--- src/rtl/dm_access_ctrl.sv ---
// dm_access_ctrl: arbitrates and sequences the single-port data memory between the CPU port (p0) and the DMA/debug port (p1)
module dm_access_ctrl #(
  parameter int MEM_LAT = 1,
  parameter int MEM_AW = 12
) (
  input  logic              clk,
  input  logic              reset,
  input  logic              p0_req,
  input  logic              p0_we,
  input  logic [2:0]        p0_op,
  input  logic [31:0]       p0_addr,
  input  logic [31:0]       p0_wdata,
  output logic              p0_ack,
  output logic              p0_err,
  output logic [31:0]       p0_rdata,
  input  logic              p1_req,
  input  logic              p1_we,
  input  logic [2:0]        p1_op,
  input  logic [31:0]       p1_addr,
  input  logic [31:0]       p1_wdata,
  output logic              p1_ack,
  output logic              p1_err,
  output logic [31:0]       p1_rdata,
  output logic              p0_stall,
  output logic              mem_en,
  output logic [3:0]        mem_be,
  output logic [MEM_AW-1:0] mem_addr,
  output logic [31:0]       mem_wdata,
  input  logic [31:0]       mem_rdata
);
  typedef enum logic [2:0] {IDLE, ISSUE, WAIT, RESP, ERR} state_t;
  state_t state, state_nx;
  logic owner, rr_last, we, grant, sel, g_we, g_bad, issue, done;
  logic [2:0] op, g_op;
  logic [31:0] addr, wdata, g_addr, ld_data, rsp_data;
  logic [1:0] lat_cnt;
  logic [15:0] half;
  logic [7:0] lane;
  // pick a winner (alternate under contention) and flag illegal or misaligned requests
  always_comb begin
    grant = p0_req | p1_req;
    sel = (p0_req & p1_req) ? ~rr_last : p1_req;
    g_we = sel ? p1_we : p0_we;
    g_op = sel ? p1_op : p0_op;
    g_addr = sel ? p1_addr : p0_addr;
    g_bad = (g_we ? ((g_op == 3'b010) | g_op[2]) : (g_op > 3'b100))
          | ((g_op == 3'b000) & (g_addr[1:0] != 2'b00))
          | (((g_op == 3'b001) | (g_op == 3'b010)) & g_addr[0]);
  end
  // next-state sequencing through issue, latency wait and response
  always_comb begin
    state_nx = state;
    case (state)
      IDLE:    state_nx = grant ? (g_bad ? ERR : ISSUE) : IDLE;
      ISSUE:   state_nx = (MEM_LAT == 1) ? RESP : WAIT;
      WAIT:    state_nx = (lat_cnt == 2'(MEM_LAT - 2)) ? RESP : WAIT;
      default: state_nx = IDLE;
    endcase
  end
  // state register, latency counter and latch of the granted transaction
  always_ff @(posedge clk) begin
    if (reset) begin
      state <= IDLE;
      owner <= 1'b0;
      rr_last <= 1'b1;
      lat_cnt <= 2'd0;
      we <= 1'b0;
      op <= 3'b000;
      addr <= 32'h0;
      wdata <= 32'h0;
    end else begin
      state <= state_nx;
      lat_cnt <= (state == WAIT) ? lat_cnt + 2'd1 : 2'd0;
      if (state == IDLE && grant) begin
        owner <= sel;
        rr_last <= sel;
        we <= g_we;
        op <= g_op;
        addr <= g_addr;
        wdata <= sel ? p1_wdata : p0_wdata;
      end
    end
  end
  // memory strobes, lane steering and load extension decoded from registered state
  always_comb begin
    issue = state == ISSUE;
    done = (state == RESP) | (state == ERR);
    half = addr[1] ? mem_rdata[31:16] : mem_rdata[15:0];
    lane = mem_rdata[{addr[1:0], 3'b000} +: 8];
    ld_data = (op == 3'b001) ? {{16{half[15]}}, half}
            : (op == 3'b010) ? {16'h0, half}
            : (op == 3'b011) ? {{24{lane[7]}}, lane}
            : (op == 3'b100) ? {24'h0, lane} : mem_rdata;
    rsp_data = ((state == RESP) & ~we) ? ld_data : 32'h0;
    mem_en = issue;
    mem_addr = issue ? addr[MEM_AW+1:2] : '0;
    mem_be = (issue & we) ? ((op == 3'b000) ? 4'hF : (op == 3'b001) ? (addr[1] ? 4'hC : 4'h3) : 4'b0001 << addr[1:0]) : 4'h0;
    mem_wdata = (issue & we) ? ((op == 3'b000) ? wdata : (op == 3'b001) ? {2{wdata[15:0]}} : {4{wdata[7:0]}}) : 32'h0;
    p0_ack = done & ~owner;
    p1_ack = done & owner;
    p0_err = (state == ERR) & ~owner;
    p1_err = (state == ERR) & owner;
    p0_rdata = owner ? 32'h0 : rsp_data;
    p1_rdata = owner ? rsp_data : 32'h0;
    p0_stall = p0_req & ~p0_ack;
  end
endmodule

--- config.mk ---
export PLATFORM = asap7
export DESIGN_NAME = dm_access_ctrl
export DESIGN_NICKNAME = d
export VERILOG_FILES = /design/src/rtl/dm_access_ctrl.sv
export SDC_FILE = /design/constraint.sdc
export NUM_CORES = 1
export LEC_CHECK = 0
export BUFFER_PORTS_ARGS = -buffer_cell BUFx2_ASAP7_75t_R
export CAP_MARGIN = 20
export CORE_ASPECT_RATIO = 1.75
export CORE_MARGIN = 1.5
export CORE_UTILIZATION = 45
export CORNER = TC
export CTS_BUF_LIST = BUFx16f_ASAP7_75t_R
export CTS_CLUSTER_SIZE = 30
export DETAILED_ROUTE_END_ITERATION = 8
export PLACE_DENSITY = 0.85
export SLEW_MARGIN = 20
export SYNTH_ARGS = -nofsm -noshare
export SYNTH_HDL_FRONTEND = slang
export SYNTH_SLANG_ARGS = --single-unit
export TNS_END_PERCENT = 100
--- constraint.sdc ---
# times in ps, capacitances in fF
create_clock -name clk -period 540 [get_ports clk]
set_clock_uncertainty 10 [all_clocks]
set_input_delay 54 -clock clk [delete_from_list [all_inputs] [get_ports clk]]
set_output_delay 54 -clock clk [all_outputs]
set_load 5 [all_outputs]
==> qor.csv, run 1 <==
metric,value,unit
status,"complete, no violations",
critPathRequiredTime,476,ps
dp_slack,112,ps
layout-drive-gt1-share,61.2,%
fmax,2080,MHz
cp_num_buf_inv,2,
routabilityCongestion,0.530,
slew_viol_final,0,
synth_top_area_share,22.1,%
setup_viol,0,
cts_buffer_depth,2,
layout_commonest_cell,BUFx2,
tightestPinTransition,205,ps
drt-total-wl,2230,um
initial_core_util,46.2,%
htree_levels,3,
wl_m2,677,um
std_cell_rows,62,
root_buffer,BUFx16f,
cts_setup_buffers,0,
ys_seq_area_share,22.1,%
drv_cap,0,
track_usage,9.91,%
synth_fp_nets,875,
clk_pin_slew,12,ps
grt_pass1_vias,6602,
cts_resized,0,
drc,0,
fin_nets,1090,
ys.flop_type,DFFHQNx1,
yosys_warnings,1,
power.density,9350,nW/um^2
ys_types,24,
tritoncts,done,
cp_slowest_cell,AND4x1,
critical_path_peak_fanout,32,
io_buffers,253,
p_leak,99.2,nW
finalPower,916,uW
synth_area_leaders,"DFFHQNx1, OA211x2, AND2x2",
die_w,12.8,um
netlist.top_cell.by_area,DFFHQNx1,
die_h,20.1,um
dieArea,257,um^2
clk_latency,48,ps
rsz0062_at_grt,false,
hold_viol_final,0,
drt-wirelength-per-cell,2.13,um
ir_drop,0.00393,V
first_iter_violations,118,
timing.setup.tns,0,ps
cts_buffers,9,
cts_sinks,57,
relSlewSlack,35.9,%
postSynthCellCount,703,
grt_pass1_wl,3310,um
vias_per_cell,6.91,
timing.final.ws_setup,60.0,ps
areaGrowthSynthToFinish,30.2,%
start_kind,flip-flop,
n_antenna_cell,0,
slowest_delay,109,ps
drtPass1Iterations,4,
async_flop_share,0,%
avgSynthCellArea,0.107,um^2
finalCritPeriodShare,88.9,%
arrival,416,ps
ctsHoldBuffers,0,
io_pins,290,
n_fill_cell,923,
vias,7233,
grt_start_max_net_pins,54,
layout_common_cells,"BUFx2, AND2x2, OA211x2",
cp_cell_sequence,INVx1 > AO21x1 > AND4x1 > OA21x2 > BUFx2,
period_needed,480,ps
antenna_left,0,
crit_family,buffers and inverters,
coreArea,163,um^2
dr.max_layer_used,M5,
ys_ff_latch,57,
critPathKind,flip-flop to output port,
worstSetupEndpointType,output port,
dr_wl_m4,283,um
gr-total-overflow,0,
post-dp-hpwl,1820,um
syn-cell-area,75.2,um^2
dr_wl_m3,1120,um
hold_path_class,primary input to flip-flop,
[cell type report]
| cell class | count | area [um^2] | area share, % |
|---|---|---|---|
| clock inverter | 4 | 0.306 | 0.313 |
| tap | 124 | 3.62 | 3.69 |
| clock buffer | 12 | 3.85 | 3.93 |
| inverter | 41 | 1.79 | 1.83 |
| timing repair buffer | 266 | 19.7 | 20.1 |
| multi-input combinational | 543 | 52.1 | 53.2 |
| sequential | 57 | 16.6 | 17.0 |
[layer usage]
layer	vias to the layer above	global-route usage, %
M1	2894	-
M2	3717	17.6
M3	502	21.4
M4	120	4.42
M5	0	4.70
M6	0	0
M7	-	0
[cells by family after synthesis]
family                    synth area share, %
DFF                                      22.1
xor gates and xnor gates                0.426
AOI/OAI and AO/OA                        36.0
buffers and inverters                    8.68
and+or+nand+nor                          32.8
[Yosys cell counts (2+ instances only)]
cell / n
AO221x1: 3
INVx1: 41
DFFHQNx1: 57
AND2x2: 126
BUFx6f: 3
OAI22x1: 2
BUFx2: 59
AO32x1: 5
OA211x2: 97
AND4x1: 6
AOI21x1: 3
AND3x1: 24
OA21x2: 49
OR3x1: 36
OR2x2: 9
NOR2x1: 25
OR4x1: 3
AO21x1: 95
OAI21x1: 4
NAND2x1: 52
[sequential cells by signal, indices dropped and copies added (netlist names)]
name	flops
owner	1
addr	14
we	1
rr_last	1
op	3
state	3
lat_cnt	2
wdata	32
[worst register-to-register path, stage by stage, from the launching register on]
cell and delay [ps]:
DFFHQNx1 62, OA21x2 82, OA211x2 84, OR3x1 30
OA211x2 41, AND3x1 20
[worst paths after layout]
kind                                            start                     to  slack, ps  depth (start not counted)
worst max register to register   rr_last$_SDFFE_PP1P_    state[2]$_SDFF_PP0_        204                          5
worst min register to register  lat_cnt[0]$_SDFF_PP0_  lat_cnt[0]$_SDFF_PP0_         58                          1
worst min-delay path                            reset   rr_last$_SDFFE_PP1P_         27                          2
worst max-delay path             addr[1]$_SDFFE_PP0P_           p1_rdata[25]         60                          5
[stage by stage]
stage | std cells | util, % | area (um^2) | hold slack (ps)
finish | 1047 | 60.2 | 98.0 | 27.1
global route | 1047 | 60.2 | 98.0 | 27.0
CTS | 1045 | 60.0 | 97.7 | 26.1
detailed placement | 1029 | 57.5 | 93.5 | 57.1
global placement | 1029 | 57.5 | 93.5 | 56.4
floorplan | 703 | - | 75.2 | 53.6
[report_power, final]
group          internal (mW)  switching [mW]  total (mW)
clock network          0.154          0.0651       0.220
registers              0.200          0.0391       0.239
logic                  0.203           0.254       0.457
total                  0.557           0.358       0.916
(Power assumes the default switching activity.)
==> run 2: changes to the inputs <==
Settings changed: CORE_UTILIZATION 45 to 30, PLACE_DENSITY 0.85 to 0.64.
==> run 2 against run 1 <==
Setup slack gained 6.4 ps. Critical path depth grew 1. Non-clock buffer count grew 2. Cell count grew 3.1%. First-iteration DRC count is the same. Sequential share of layout area is essentially flat. Sequential power is essentially flat. Sequential cell count is the same. Fmax grew 1.4%. Largest power group unchanged. Combinational power grew 2%. Wire length grew 11%. Critical endpoint is now mem_wdata[27]. Via count grew 0.71%.
==> qor.csv, run 2 (same netlist as run 1, synthesis figures left out) <==
metric,value,unit,change
grt_start_max_net_pins,65,,+20%
dr_wl_m4,257,um,-9.2%
clk_latency,47,ps,about the same
cp_slowest_cell,OA211x2,,
antenna_left,0,,unchanged
fmax,2110,MHz,+1.4%
coreArea,248,um^2,+52%
layout_commonest_cell,BUFx2,,
drt-total-wl,2480,um,+11%
regMostFlops,wdata,,
gr-usage-m3,17.8,%,-3.6 points
setup_viol,0,,unchanged
hold_path_class,primary input to flip-flop,,
io_pins,290,,unchanged
drt-wirelength-per-cell,2.30,um,+7.9%
fin_nets,1092,,+0.18%
slowest_delay,89,ps,-20 ps
critPathKind,flip-flop to output port,,
critical_path_peak_fanout,36,,+13%
period_needed,474,ps,-6.41 ps
n_antenna_cell,0,,unchanged
layout-drive-gt1-share,61.0,%,-0.24 points
finalPower,879,uW,-4.0%
cts_sinks,57,,unchanged
hold_viol_final,0,,unchanged
die_h,23.9,um,+19%
power.density,8960,nW/um^2,-4.1%
grt_pass1_wl,3700,um,+12%
crit_family,simple AND/OR/NAND/NOR gates,,
cp_num_buf_inv,3,,+1
std_cell_rows,77,,+24%
htree_levels,3,,unchanged
p_leak,97.9,nW,-1.3%
io_buffers,253,,unchanged
gr-total-overflow,0,,unchanged
initial_core_util,30.3,%,-16 points
cp_cell_sequence,INVx1 > OR3x1 > BUFx3 > NOR2x1 > OA211x2 > BUFx2,,
layout_common_cells,"BUFx2, AND2x2, OA211x2",,
n_fill_cell,1376,,+49%
vias,7284,,+0.71%
routabilityCongestion,0.550,,+3.8%
relSlewSlack,33.8,%,-2.1 points
cts_buffers,9,,unchanged
top_usage_layer,M3,,
ctsHoldBuffers,0,,unchanged
first_iter_violations,118,,unchanged
placed_cells,1063,,+3.3%
root_buffer,BUFx16f,,
tightestPinTransition,212,ps,+6.72 ps
finalCritPeriodShare,87.7,%,-1.2 points
die_w,15.0,um,+17%
wl_m2,821,um,+21%
gr-usage-m2,14.4,%,-3.1 points
drc,0,,unchanged
status,"complete, no violations",,
cts_buffer_depth,2,,unchanged
dieArea,359,um^2,+40%
dr_wl_m3,1250,um,+12%
slew_viol_final,0,,unchanged
cts_setup_buffers,0,,unchanged
drv_cap,0,,unchanged
critPathRequiredTime,476,ps,about the same
worstSetupEndpointType,output port,,
timing.setup.tns,0,ps,unchanged
rsz0062_at_grt,false,,
largest_reg_flops,32,,unchanged
arrival,410,ps,-6 ps
cts_resized,0,,unchanged
tritoncts,done,,
track_usage,8.08,%,-1.8 points
drtPass1Iterations,5,,+1
start_kind,flip-flop,,
grt_pass1_vias,6746,,+2.2%
reg_top3,"wdata x32, addr x14",,
areaGrowthSynthToFinish,30.3,%,about the same
post-dp-hpwl,2040,um,+12%
layout.cells.non_filler,1079,,+3.1%
vias_per_cell,6.75,,-2.3%
ir_drop,0.00207,V,-47%
use_m4,3.27,%,-1.2 points
clk_pin_slew,10,ps,-2 ps
-- run 2: cell count changes in the layout (fill, tap and decap cells not counted), sizes merged --
cell	previous run	this run
BUF	278	277
INV	45	48
-- run 2: per-stage QoR --
stage / hold WS (ps) / instance area [um^2] / setup slack, ps / utilization [%]
after floorplan: 53.6 / 75.2 / 188 / -
after global placement: 57.9 / 94.8 / 116 / 38.2
after detailed placement: 57.8 / 94.8 / 119 / 38.2
after CTS: 27.9 / 98.1 / 63.1 / 39.5
after global routing: 29.4 / 98.1 / 47.6 / 39.5
final: 29.3 / 98.1 / 66.4 / 39.5
-- run 2: cell type report --
class / count / area (um^2) / share of cell area, %
clock inverter: 7 / 0.365 / 0.372
inverter: 41 / 1.79 / 1.83
multi-input combinational: 543 / 52.1 / 53.1
clock buffer: 9 / 2.89 / 2.94
sequential: 57 / 16.6 / 16.9
tap: 154 / 4.49 / 4.58
timing repair buffer: 268 / 19.8 / 20.2
-- run 2: worst paths after layout --
check	startpoint	endpoint	slack [ps]	depth (start not counted)
hold / removal	reset	rr_last$_SDFFE_PP1P_	29	2
setup reg to reg	state[2]$_SDFF_PP0_	wdata[25]$_SDFFE_PP0P_	190	5
hold reg to reg	lat_cnt[0]$_SDFF_PP0_	lat_cnt[0]$_SDFF_PP0_	59	1
setup / recovery	state[1]$_SDFF_PP0_	mem_wdata[27]	66	6
-- run 2: layer usage --
metal	part of all wire (%)	vias up
M1	-	2898
M3	50	472
M7	0	-
M2	33	3796
M5	6.2	0
M6	0	0
M4	10	118
-- run 2: where the power goes --
part	leakage (nW)	internal [mW]	switching (mW)
clock	4.89	0.116	0.0594
combinational	80.1	0.205	0.262
sequential	12.9	0.200	0.0356
total	97.9	0.522	0.357
